File: config.mk
export PLATFORM = ihp-sg13g2
export DESIGN_NAME = median_frame_sequencer
export DESIGN_NICKNAME = d
export VERILOG_FILES = /design/src/rtl/median_frame_sequencer_pkg.sv /design/src/rtl/median_frame_sequencer_cycle_timer.sv /design/src/rtl/median_frame_sequencer.sv
export SDC_FILE = /design/constraint.sdc
export NUM_CORES = 1
export LEC_CHECK = 0
export ABC_CLOCK_PERIOD_IN_PS = 1600
export BUFFER_PORTS_ARGS = -buffer_cell sg13g2_buf_2
export CORE_UTILIZATION = 35
export DETAILED_ROUTE_END_ITERATION = 8
export HOLD_SLACK_MARGIN = 0.02
export MAX_ROUTING_LAYER = Metal4
export SETUP_SLACK_MARGIN = 0.1
export SYNTH_ARGS = -nofsm -noshare
export SYNTH_HDL_FRONTEND = slang
export SYNTH_SLANG_ARGS = --single-unit
File: constraint.sdc
create_clock -name clk -period 1.6 [get_ports clk]
set_clock_uncertainty 0.15 [all_clocks]
set_input_delay 0.48 -clock clk [delete_from_list [all_inputs] [get_ports clk]]
set_output_delay 0.48 -clock clk [all_outputs]
set_load 0.02 [all_outputs]
File: src/rtl/median_frame_sequencer_pkg.sv
// Shared types and defaults for the median-filter frame sequencer.
package median_frame_sequencer_pkg;

    localparam int STATE_W      = 3;
    localparam int IMG_W_DEF    = 160;
    localparam int IMG_H_DEF    = 120;
    localparam int THRESH_W_DEF = 13;
    localparam int TIMER_W      = 16;

    typedef enum logic [STATE_W-1:0] {
        IDLE    = 3'd0,
        ARM     = 3'd1,
        CAPTURE = 3'd2,
        FILTER  = 3'd3,
        SETTLE  = 3'd4,
        EVAL    = 3'd5,
        WAKE    = 3'd6,
        SLEEP   = 3'd7
    } state_t;

endpackage

File: src/rtl/median_frame_sequencer_cycle_timer.sv
// Load/run/expire down-counter; expire is high on the last cycle of a loaded interval.
module cycle_timer #(
    parameter int W = 16
) (
    input  logic         clk,
    input  logic         reset,
    input  logic         load,
    input  logic [W-1:0] load_val,
    input  logic         run,
    output logic         expire
);

    logic [W-1:0] cnt;

    always_ff @(posedge clk or negedge reset) begin
        if (!reset)
            cnt <= '0;
        else if (load)
            cnt <= load_val;
        else if (run && cnt != '0)
            cnt <= cnt - 1'b1;
    end

    assign expire = run && (cnt == W'(1));

endmodule

File: src/rtl/median_frame_sequencer.sv
// Frame sequencer: capture -> median filter -> wake interrupt or timed sleep.
// Define FRAME_TIMEOUT_EN to add the FILTER watchdog and the sticky timeout_err flag.
module median_frame_sequencer
    import median_frame_sequencer_pkg::*;
#(
    parameter int IMG_W        = IMG_W_DEF,
    parameter int IMG_H        = IMG_H_DEF,
    parameter int SLEEP_CYCLES = 1000,
    parameter int THRESH_W     = THRESH_W_DEF,
    parameter int TIMEOUT_CYC  = 65535
) (
    input  logic                clk,
    input  logic                reset,
    input  logic                enable,
    input  logic                cam_frame_start,
    input  logic                cam_pixel_valid,
    input  logic [THRESH_W-1:0] threshold_in,
    output logic [THRESH_W-1:0] threshold_out,
    output logic                mem_we,
    output logic [7:0]          mem_x,
    output logic [7:0]          mem_y,
    output logic                filter_start,
    input  logic                filter_done,
    input  logic                filter_wakeup,
    output logic                wake_irq,
    input  logic                wake_ack,
    output logic                busy,
    output logic [2:0]          state_out,
    output logic [15:0]         frame_count,
    output logic                timeout_err
);

    localparam logic [7:0] X_LAST = 8'(IMG_W - 1);
    localparam logic [7:0] Y_LAST = 8'(IMG_H - 1);

    state_t state, next_state;
    logic [7:0] x_q, y_q;
    logic last_px, tmr_load, tmr_run, tmr_expire;
    logic [TIMER_W-1:0] tmr_val;

    // A frame-start pulse forces its own pixel to (0,0) even mid-capture.
    assign mem_x   = cam_frame_start ? 8'd0 : x_q;
    assign mem_y   = cam_frame_start ? 8'd0 : y_q;
    assign mem_we  = cam_pixel_valid &&
                     ((state == ARM && cam_frame_start) || state == CAPTURE);
    assign last_px = mem_we && mem_x == X_LAST && mem_y == Y_LAST;

    always_comb begin
        next_state = state;
        case (state)
            IDLE:    if (enable) next_state = ARM;
            ARM: begin
                if (!enable)              next_state = IDLE;
                else if (cam_frame_start) next_state = last_px ? FILTER : CAPTURE;
            end
            CAPTURE: begin
                if (!enable)      next_state = IDLE;
                else if (last_px) next_state = FILTER;
            end
            FILTER: begin
                if (!enable)          next_state = IDLE;
                else if (filter_done) next_state = SETTLE;
`ifdef FRAME_TIMEOUT_EN
                else if (tmr_expire)  next_state = IDLE;
`endif
            end
            SETTLE:  next_state = enable ? EVAL : IDLE;
            EVAL: begin
                if (!enable)            next_state = IDLE;
                else if (filter_wakeup) next_state = WAKE;
                else                    next_state = SLEEP;
            end
            WAKE:    if (wake_ack) next_state = IDLE;
            SLEEP: begin
                if (!enable)         next_state = IDLE;
                else if (tmr_expire) next_state = ARM;
            end
            default: next_state = IDLE;
        endcase
    end

    // SLEEP and FILTER are never adjacent, so one timer serves both.
    assign tmr_load = (next_state != state) && (next_state == SLEEP || next_state == FILTER);
    assign tmr_val  = (next_state == SLEEP) ? TIMER_W'(SLEEP_CYCLES) : TIMER_W'(TIMEOUT_CYC);
`ifdef FRAME_TIMEOUT_EN
    assign tmr_run  = (state == SLEEP) || (state == FILTER);
`else
    assign tmr_run  = (state == SLEEP);
`endif

    cycle_timer #(.W(TIMER_W)) u_timer (
        .clk      (clk),
        .reset    (reset),
        .load     (tmr_load),
        .load_val (tmr_val),
        .run      (tmr_run),
        .expire   (tmr_expire)
    );

    always_ff @(posedge clk or negedge reset) begin
        if (!reset) begin
            state         <= IDLE;
            x_q           <= '0;
            y_q           <= '0;
            threshold_out <= '0;
            filter_start  <= 1'b0;
            wake_irq      <= 1'b0;
            busy          <= 1'b0;
            frame_count   <= '0;
        end else begin
            state        <= next_state;
            filter_start <= (next_state == FILTER) || (next_state == SETTLE) ||
                            (next_state == EVAL);
            wake_irq     <= (next_state == WAKE);
            busy         <= (next_state != IDLE);
            if (state == ARM && enable && cam_frame_start)
                threshold_out <= threshold_in;
            if (state == EVAL && enable)
                frame_count <= frame_count + 16'd1;
            if (next_state != CAPTURE) begin
                x_q <= '0;
                y_q <= '0;
            end else if (mem_we) begin
                x_q <= (mem_x == X_LAST) ? 8'd0 : mem_x + 8'd1;
                y_q <= (mem_x == X_LAST) ? mem_y + 8'd1 : mem_y;
            end else if (cam_frame_start) begin
                x_q <= '0;
                y_q <= '0;
            end
        end
    end

`ifdef FRAME_TIMEOUT_EN
    always_ff @(posedge clk or negedge reset) begin
        if (!reset)
            timeout_err <= 1'b0;
        else if (state == FILTER && enable && !filter_done && tmr_expire)
            timeout_err <= 1'b1;
    end
`else
    assign timeout_err = 1'b0;
`endif

    assign state_out = state;

endmodule

==> out/results.tsv, run 1 <==
stage	metric	value	unit
status	status	complete, but fails checks	
status	violations	fanout limit, setup timing	
cts	cts.path.max_buffers	2	
sta	setup_violations	2	
worst_setup_path	arrival	0.98	ns
worst_setup_path	critical_path_peak_fanout	3	
power_and_ir_drop	swShare	19.6	%
sta	drv_fanout	1	
cts	numClockSinks	67	
sta	maxSlewViolCount	0	
die	taps	0	
global_routing	grt_pass1_vias	3268	
global_routing	grt_antenna_before_repair	0	
cts	cts_hold_buf	0	
power_and_ir_drop	intPower	3.51	mW
sta	fmax	0.621	GHz
global_routing	grt_max_degree	17	
detailed_routing	dr.pass1.iters	4	
worst_setup_path	r2r_cells	13	
sta	hold_violations	0	
cts	htreeDepth	4	
global_routing	grt_usage	9.19	%
synthesis	yosys_warnings	1	
sta	rsz0062_at_grt	true	
layout	final_area	9310	sq um
detailed_routing	wirelength	14400	um
die	initial_core_util	36.4	%
synthesis	synth_area	6200	sq um
worst_setup_path	rrSetupSlack	0	ns
placed_design	place_area	7420	sq um
detailed_routing	drt_iter0_drc	189	
worst_setup_path	cp-start-kind	register	
die	die_h	168	um
hold_path	worstHoldPathType	register to register	
sta	relSlewSlack	90.4	%
power_and_ir_drop	ir_worst_vdd	6.48	mV
synthesis	ys_ff_latch	67	
synthesis	synth_top_cell_area_share	52.9	%
die	core_area	17000	sq um
synthesis	post_synth_inst_count	334	
placed_design	placedCellCount	460	
power_and_ir_drop	seqPwrFrac	57.2	%
worst_setup_path	worstSetupPathType	register to output pin	
die	ios	74	
synthesis	ys_types	35	
worst_setup_path	timing.rr.start	state_out[1]	
detailed_routing	drt-vias-per-instance	5.81	
cts	numCtsBuffers	17	
synthesis	seq_area_frac_synth	52.9	%
global_routing	grt_pass1_wl	21500	um
hold_path	hold_depth	1	
synthesis	synth_top_area_cell	dfrbpq_1	
global_routing	overflow	0	
sta	layout_min_cycle_time	1.61	ns
placed_design	io_buffer_count	72	
power_and_ir_drop	combPwrFrac	13.2	%
worst_setup_path	cp.required	0.97	ns
sta	setup_tns	-0.0130	ns
cts	cts-root-buf	buf_4	
cts	tritoncts	done	
cts	clk_pin_slew	0.03	ns
placed_design	dp_hpwl	9370	um
power_and_ir_drop	switchingPower	0.855	mW
synthesis	synth.area.top_cells	dfrbpq_1, xnor2_1, mux2_1	
sta	tightestPinTransition	0.242	ns
detailed_routing	num_vias	3250	
sta	fin_crit_sh	101	%
layout	layout-drive-gt1-share	36.9	%
detailed_routing	wl_per_cell	25.7	um
layout	synthToLayoutAreaGrowth	50.1	%
die	die_x	168	um
power_and_ir_drop	power.density	469	nW/um^2
placed_design	globalplace.congestion	0.585	
power_and_ir_drop	p_leak	566	nW
layout	final_cells	559	
flow_run	max_cap_viol_count	0	
detailed_routing	drc	0	
sta	setup_ws	-0.0109	ns
synthesis	syn-mean-instance-area	18.6	sq um
layout	finalNetCount	569	
layout	n_antenna_cell	0	
die	rows	34	
synthesis	synth_fp_nets	355	
hold_path	hp-start	frame_count[15]	
worst_setup_path	cp-end-kind	output pin	
detailed_routing	ant_nets	0	
synthesis	synth_ff_type	dfrbpq_1	
die	die-area	28300	sq um
power_and_ir_drop	power_frac_clock	29.5	%
hold_path	hold_end	frame_count[15]	
cts	clock_latency	0.33	ns
worst_setup_path	reg2reg_to	x_q[7]	
==> metrics by stage <==
stage | hold slack [ns] | power [mW] | setup WS, ns | utilization (%)
after global routing | 0.154 | 4.53 | -0.0811 | 54.7
after detailed placement | 0.127 | 3.00 | -0.134 | 43.6
after CTS | 0.140 | 4.35 | -0.0137 | 50.7
after floorplan | 0.145 | 2.78 | 0.0194 | -
after global placement | 0.123 | 3.00 | -0.0912 | 43.6
final | 0.136 | 4.37 | -0.0109 | 54.7
==> power by group through the flow <==
stage / combinational [mW] / clock [mW] / sequential, mW
after floorplan: 0.175 / 0 / 2.60
after global placement: 0.474 / 0 / 2.52
after detailed placement: 0.474 / 0 / 2.53
after CTS: 0.534 / 1.31 / 2.50
after global routing: 0.622 / 1.39 / 2.51
final: 0.579 / 1.29 / 2.50
==> cells in the mapped netlist, drive strengths merged (3+ instances only) <==
cell     n
xnor2   20
mux2    14
dfrbpq  67
and2     5
a21oi    9
nor2    28
inv     16
nand2   19
or3      3
nor4    15
a221oi  11
nand3b   7
and4     3
buf     14
nand3   12
nand4   11
nor2b   12
or2      5
xor2    13
nor3    22
o21ai   10
nand2b  14
==> worst max path at each step <==
stage | start | to | depth (start not counted)
finish | state_out[1] | mem_we | 4
global route | state_out[1] | x_q[7] | 13
CTS | state_out[1] | mem_we | 4
detailed placement | cam_frame_start | u_timer.cnt[2] | 8
global placement | cam_frame_start | y_q[2] | 8
floorplan | cam_frame_start | x_q[5] | 8
==> what timing repair did <==
item                       in CTS  in global routing
setup buffers                  45                 24
resized for setup              49                 56
setup endpoints to repair      23                 70
pin swaps                      13                 20
==> critical path, stage by stage (launching register included) <==
cell	delay, ns
dfrbpq_2	0.20
buf_8	0.08
nand3b_1	0.14
a21oi_2	0.13
buf_8	0.10
==> flip-flops by register name, indices dropped and copies added, names as in the netlist <==
signal	flops
u_timer.cnt	16
frame_count	16
busy	1
y_q	8
filter_start	1
state_out	3
wake_irq	1
threshold_out	13
x_q	8
==> cell type report <==
type                    instances  area (sq um)
multi-input cells             236          2940
inverters                      16          98.0
flip-flops and latches         67          3290
tie cells                       1          7.26
clock buffers                  17           392
clock inverters                13          70.8
repair buffers                209          2510
fillers                       884          7710
==> per-layer routing <==
layer / track usage, % / up-vias / wire (um)
Metal5: - / - / 0
Metal2: 17.1 / 1476 / 7600
Metal1: - / 1664 / -
Metal3: 10.1 / 110 / 6150
Metal4: 0.129 / 0 / 623
==> cell usage in the layout (no fill, tap or decap), types with 7 or more instances in the layout <==
cell type  synthesis  final
nor2b_2            1     12
nand4_1           11     11
buf_16             1      9
nor4_2             2     13
xnor2_1           20     20
inv_1             16     27
nand3_1           12     12
nor2_2             8     13
nor3_2             1     18
mux2_1            14     14
o21ai_1           10     10
nand2b_1          12     12
dfrbpq_1          67     62
buf_2              4     73
xor2_1            13     13
nor2_1            20     15
nand3b_1           7      7
buf_1              5     93
a221oi_1          11     11
nand2_1           19     17
buf_8              4     46
==> logic make-up (layout without fill, tap and decap cells) <==
family | Yosys count | after routing | share of synthesized area [%]
mux | 14 | 14 | 4.10
flops | 67 | 67 | 52.9
simple gates | 158 | 158 | 24.7
compound gates | 31 | 31 | 5.65
xor+xnor | 33 | 33 | 7.72
buf+inv | 30 | 255 | 4.83
other cells | 1 | 1 | 0.117
(Power assumes the default switching activity.)
==> inputs of run 2 (changes only) <==
- SYNTH_HIERARCHICAL: default -> 1
==> run 2 against run 1 <==
The run still ends with fanout limit, setup timing unresolved. Register-to-register slack lost 0.29 ns. Routed wire length grew 26%. Die area increased by 2.7%. Via count is 24% higher. Sequential cell count is the same. Critical path type is now register to register.
==> out/results.tsv, run 2 <==
stage	metric	value	unit
sta	setup_ws	-0.293	ns
global_routing	grt_max_degree	17	
die	die_x	170	um
die	rows	35	
layout	layout-drive-gt1-share	32.6	%
cts	cts.path.max_buffers	2	
cts	numClockSinks	67	
detailed_routing	drt-vias-per-instance	5.94	
worst_setup_path	arrival	1.96	ns
detailed_routing	wl_per_cell	26.9	um
synthesis	synth_top_cell_area_share	51.2	%
worst_setup_path	worstSetupPathType	register to register	
detailed_routing	drt_iter0_drc	257	
detailed_routing	wirelength	18200	um
global_routing	grt_pass1_vias	3764	
cts	clk_pin_slew	0.03	ns
synthesis	synth_top_area_cell	dfrbpq_1	
placed_design	dp_hpwl	10600	um
sta	fin_crit_sh	118	%
cts	cts_hold_buf	0	
flow_run	max_cap_viol_count	0	
detailed_routing	drc	0	
cts	numCtsBuffers	17	
cts	tritoncts	done	
worst_setup_path	critical_path_peak_fanout	2	
die	die_h	170	um
sta	maxSlewViolCount	0	
synthesis	synth_most_common_cell	dfrbpq_1	
synthesis	synth_area	6410	sq um
cts	cts-root-buf	buf_4	
sta	tightestPinTransition	0.240	ns
sta	fmax	0.528	GHz
sta	relSlewSlack	90.4	%
power_and_ir_drop	power.density	472	nW/um^2
placed_design	globalplace.congestion	0.576	
detailed_routing	num_vias	4019	
layout	synthToLayoutAreaGrowth	61.8	%
layout	final_common_cell	buf_1	
power_and_ir_drop	ir_worst_vdd	6.95	mV
synthesis	ys_types	35	
global_routing	grt_antenna_before_repair	0	
sta	setup_tns	-7.69	ns
layout	n_antenna_cell	0	
die	ios	74	
status	violations	fanout limit, setup timing	
die	core_area	17800	sq um
sta	hold_violations	0	
synthesis	seq_area_frac_synth	51.2	%
layout	fillers	881	
status	status	complete, but fails checks	
synthesis	synthTopCellsByCount	dfrbpq_1, nor2_1, inv_1, nand2_1	
die	initial_core_util	35.9	%
die	die-area	29000	sq um
cts	clock_latency	0.34	ns
global_routing	grt_usage	10.7	%
detailed_routing	dr.pass1.iters	4	
power_and_ir_drop	p_leak	574	nW
synthesis	post_synth_inst_count	369	
synthesis	ys_ff_latch	67	
global_routing	overflow	0	
detailed_routing	ant_nets	0	
sta	drv_fanout	1	
worst_setup_path	cp-end-kind	register	
sta	rsz0062_at_grt	true	
layout	finalNetCount	687	
layout	layout_common_cells	buf_1, buf_2, dfrbpq_1	
placed_design	place_ws	-0.452	ns
synthesis	synth_ff_type	dfrbpq_1	
sta	layout_min_cycle_time	1.89	ns
synthesis	syn-mean-instance-area	17.4	sq um
die	taps	0	
synthesis	yosys_warnings	4	
placed_design	io_buffer_count	72	
cts	htreeDepth	4	
synthesis	synth.area.top_cells	dfrbpq_1, mux2_1, xnor2_1	
hold_path	worstHoldPathType	register to register	
worst_setup_path	cp.required	1.67	ns
worst_setup_path	cp-start-kind	register	
global_routing	grt_pass1_wl	25200	um
layout	biggestRegsByFlops	frame_count: 16 flops, u_timer/cnt: 16 flops, threshold_out: 13 flops	
sta	setup_violations	53	
run 2: cell count changes in the layout (fill, tap and decap cells not counted), moves of 10 or more:
cell | previous run | this run
nor3_2 | 18 | 2
buf_1 | 93 | 151
buf_8 | 46 | 57
a221oi_1 | 11 | 1
buf_2 | 73 | 83
a22oi_1 | 0 | 11
run 2: final cells by class:
class	count	area [sq um]	area share (%)
Timing Repair Buffer	290	3400	32.8
Sequential cell	67	3290	31.7
Multi-Input combinational cell	261	3040	29.3
Clock buffer	17	392	3.78
Inverter	22	123	1.19
Clock inverter	13	70.8	0.682
Tie cell	7	50.8	0.490
run 2: cells by family after synthesis:
| group | synth area share (%) |
|---|---|
| multiplexers | 5.38 |
| AND/OR/NAND/NOR | 24.6 |
| XOR/XNOR | 6.34 |
| other | 0.226 |
| buffers and inverters | 4.78 |
| AO/OA/AOI/OAI | 7.44 |
| flip-flops | 51.2 |
run 2: stage by stage:
step           utilization [%]  power, mW  std cells  hold WS [ns]  area, sq um
6_report                  58.1       4.90        677         0.132        10400
2_1_floorplan                -       3.11        374         0.142         6640
4_1_cts                   55.1       4.84        646         0.135         9820
3_3_place_gp              44.6       3.38        551         0.120         7960
3_5_place_dp              44.6       3.40        551         0.125         7960
5_1_grt                   58.1       5.09        677         0.148        10400
run 2: what timing repair did:
item	in CTS	in global routing
setup endpoints to repair	63	71
setup buffers	65	31
pin swaps	28	20
gates resized for setup	110	51
run 2: final timing paths:
check / endpoint / depth (start not counted) / slack, ns / start
setup reg to reg: busy / 14 / -0.29 / u_timer/cnt[6]
min in group asynchronous: u_timer/cnt[0] / 1 / 0.24 / reset
max in group asynchronous: threshold_out[12] / 3 / 0.66 / reset
hold reg to reg: frame_count[15] / 1 / 0.13 / frame_count[15]
hold / removal: frame_count[15] / 1 / 0.13 / frame_count[15]
setup / recovery: busy / 14 / -0.29 / u_timer/cnt[6]
run 2: where the power goes:
group | total, mW | switching (mW) | internal (mW)
sequential | 2.72 | 0.112 | 2.61
clock | 1.29 | 0.511 | 0.778
combinational | 0.885 | 0.414 | 0.471
total | 4.90 | 1.04 | 3.86
run 2: worst max-delay path: stages (launching register included):
cell	delay [ns]
dfrbpq_1	0.19
nor4_2	0.19
nand3_1	0.19
nor2_1	0.11
a21oi_1	0.08
o21ai_1	0.13
buf_1	0.12
o21ai_1	0.08
buf_1	0.09
buf_1	0.07
buf_1	0.07
buf_1	0.07
buf_1	0.07
buf_2	0.07
or3_1	0.12
run 2: layer usage:
metal,part of all wire [%],vias to the layer above,routed length (um),GRT usage [%]
Metal2,54,1891,9850,21.1
Metal3,39,195,7030,10.9
Metal1,-,1933,-,-
Metal5,0,-,0,-
Metal4,7.1,0,1300,0.0314
==> inputs of run 3 (changes only) <==
- SKIP_CTS_REPAIR_TIMING: default -> 1
==> run 3 against run 2 <==
The flow still finishes with violations (fanout limit, setup timing). Maximum frequency increased by 7.1%. Design area decreased by 8.9%. Hold slack about the same.
==> out/results.tsv, run 3 (synthesis gave the netlist of run 2 again) <==
stage	metric	value	unit
layout	n_antenna_cell	0	
cts	cts.path.max_buffers	2	
sta	fmax	0.566	GHz
layout	finalNetCount	625	
status	status	complete, but fails checks	
worst_setup_path	critical_path_buf_inv_count	4	
cts	cts-root-buf	buf_4	
cts	numClockSinks	67	
layout	layout_common_cells	buf_1, buf_2, dfrbpq_1	
worst_setup_path	critical_path_peak_fanout	6	
worst_setup_path	worstSetupPathType	register to output pin	
worst_setup_path	cp-start-kind	register	
detailed_routing	ant_nets	0	
layout	biggestRegsByFlops	frame_count: 16 flops, u_timer/cnt: 16 flops, threshold_out: 13 flops	
placed_design	io_buffer_count	72	
worst_setup_path	path_common_cell	buf_8	
worst_setup_path	cp_top_family	buffers and inverters	
global_routing	overflow	0	
detailed_routing	num_vias	3528	
worst_setup_path	cp.required	0.97	ns
placed_design	placedCellCount	551	
detailed_routing	drt_iter0_drc	196	
cts	clock_latency	0.34	ns
detailed_routing	drt-vias-per-instance	5.74	
layout	layout-drive-gt1-share	28.9	%
detailed_routing	wl_per_cell	24.4	um
cts	clk_pin_slew	0.03	ns
detailed_routing	drt-metal2-wl	7890	um
die	die_h	170	um
sta	setup_violations	17	
die	ios	74	
worst_setup_path	cpPeakStageDelay	0.20	ns
cts	tritoncts	done	
global_routing	grt_max_degree	17	
flow_run	max_cap_viol_count	0	
worst_setup_path	cp-end-kind	output pin	
detailed_routing	wl_metal4	709	um
die	die_x	170	um
detailed_routing	wl_metal3	6390	um
layout	synthToLayoutAreaGrowth	47.4	%
worst_setup_path	arrival	1.14	ns
cts	htreeDepth	4	
detailed_routing	dr.pass1.iters	5	
sta	layout_min_cycle_time	1.77	ns
sta	rsz0062_at_grt	true	
sta	tightestPinTransition	0.240	ns
sta	drv_fanout	1	
worst_setup_path	crit_path_cell_trace	buf_8 -> buf_8 -> nor2b_2 -> buf_2 -> a21oi_2 -> nor2_2 -> buf_8	
power_and_ir_drop	power	4.75	mW
hold_path	worstHoldPathType	register to register	
detailed_routing	routed.top_layer	Metal4	
sta	hold_violations	0	
power_and_ir_drop	ir_worst_vdd	11.1	mV
sta	setup_ws	-0.168	ns
detailed_routing	wirelength	15000	um
die	core_area	17800	sq um
die	rows	35	
power_and_ir_drop	p_leak	602	nW
global_routing	grt_pass1_vias	3438	
layout	final_common_cell	buf_1	
die	taps	0	
placed_design	dp_hpwl	10600	um
sta	relSlewSlack	90.4	%
placed_design	place_ws	-0.452	ns
power_and_ir_drop	power.density	502	nW/um^2
layout	final_cells	615	
worst_setup_path	slowest_stage	dfrbpq_2	
status	violations	fanout limit, setup timing	
global_routing	grt_antenna_before_repair	0	
global_routing	grt_pass1_wl	21700	um
layout	final_util	53.0	%
sta	fin_crit_sh	110	%
cts	numCtsBuffers	17	
detailed_routing	drc	0	
die	initial_core_util	35.9	%
global_routing	grt_usage	9.19	%
placed_design	globalplace.congestion	0.576	
die	die-area	29000	sq um
sta	maxSlewViolCount	0	
==> run 3: path summary, 6_finish.rpt <==
check                                start           endpoint  slack, ns  cells past startpoint
max                           state_out[0]             mem_we      -0.17                      7
min                        frame_count[15]    frame_count[15]       0.13                      1
max reg2reg                 u_timer/cnt[4]    u_timer/cnt[11]      -0.15                     11
min reg2reg                frame_count[15]    frame_count[15]       0.13                      1
max in group asynchronous            reset  threshold_out[12]       0.68                      3
min in group asynchronous            reset     u_timer/cnt[1]       0.24                      1
==> run 3: power by group <==
part	internal (mW)	switching (mW)
sequential	2.61	0.105
clock	0.778	0.503
combinational	0.392	0.360
==> run 3: layout make-up <==
type / instances / area (sq um)
Inverter: 22 / 125
Clock inverter: 13 / 70.8
Clock buffer: 17 / 392
Fill cell: 983 / 8400
Tie cell: 7 / 50.8
Multi-Input combinational cell: 261 / 2920
Sequential cell: 67 / 3300
Timing Repair Buffer: 228 / 2590
==> run 3: worst reg2reg max path, delay by kind of cell, from the launching register on <==
kind	cells	stage delay, ns
AO/OA/AOI/OAI	4	0.39
AND/OR/NAND/NOR	6	0.81
flip-flops	1	0.19
buffers and inverters	1	0.10
==> run 3: metal layers <==
| layer | GRT usage (%) | up-vias |
|---|---|---|
| Metal4 | 0 | 0 |
| Metal2 | 17.3 | 1604 |
| Metal1 | - | 1805 |
| Metal3 | 10.1 | 119 |
| Metal5 | - | - |
==> run 3: metrics by stage <==
| step | setup TNS [ns] | hold slack [ns] | instance area (sq um) |
|---|---|---|---|
| after floorplan | -6.95 | 0.142 | 6640 |
| after global placement | -10.17 | 0.120 | 7960 |
| after detailed placement | -11.83 | 0.125 | 7960 |
| after CTS | -4.61 | 0.135 | 8420 |
| after global routing | -4.11 | 0.143 | 9450 |
| final | -2.01 | 0.132 | 9450 |
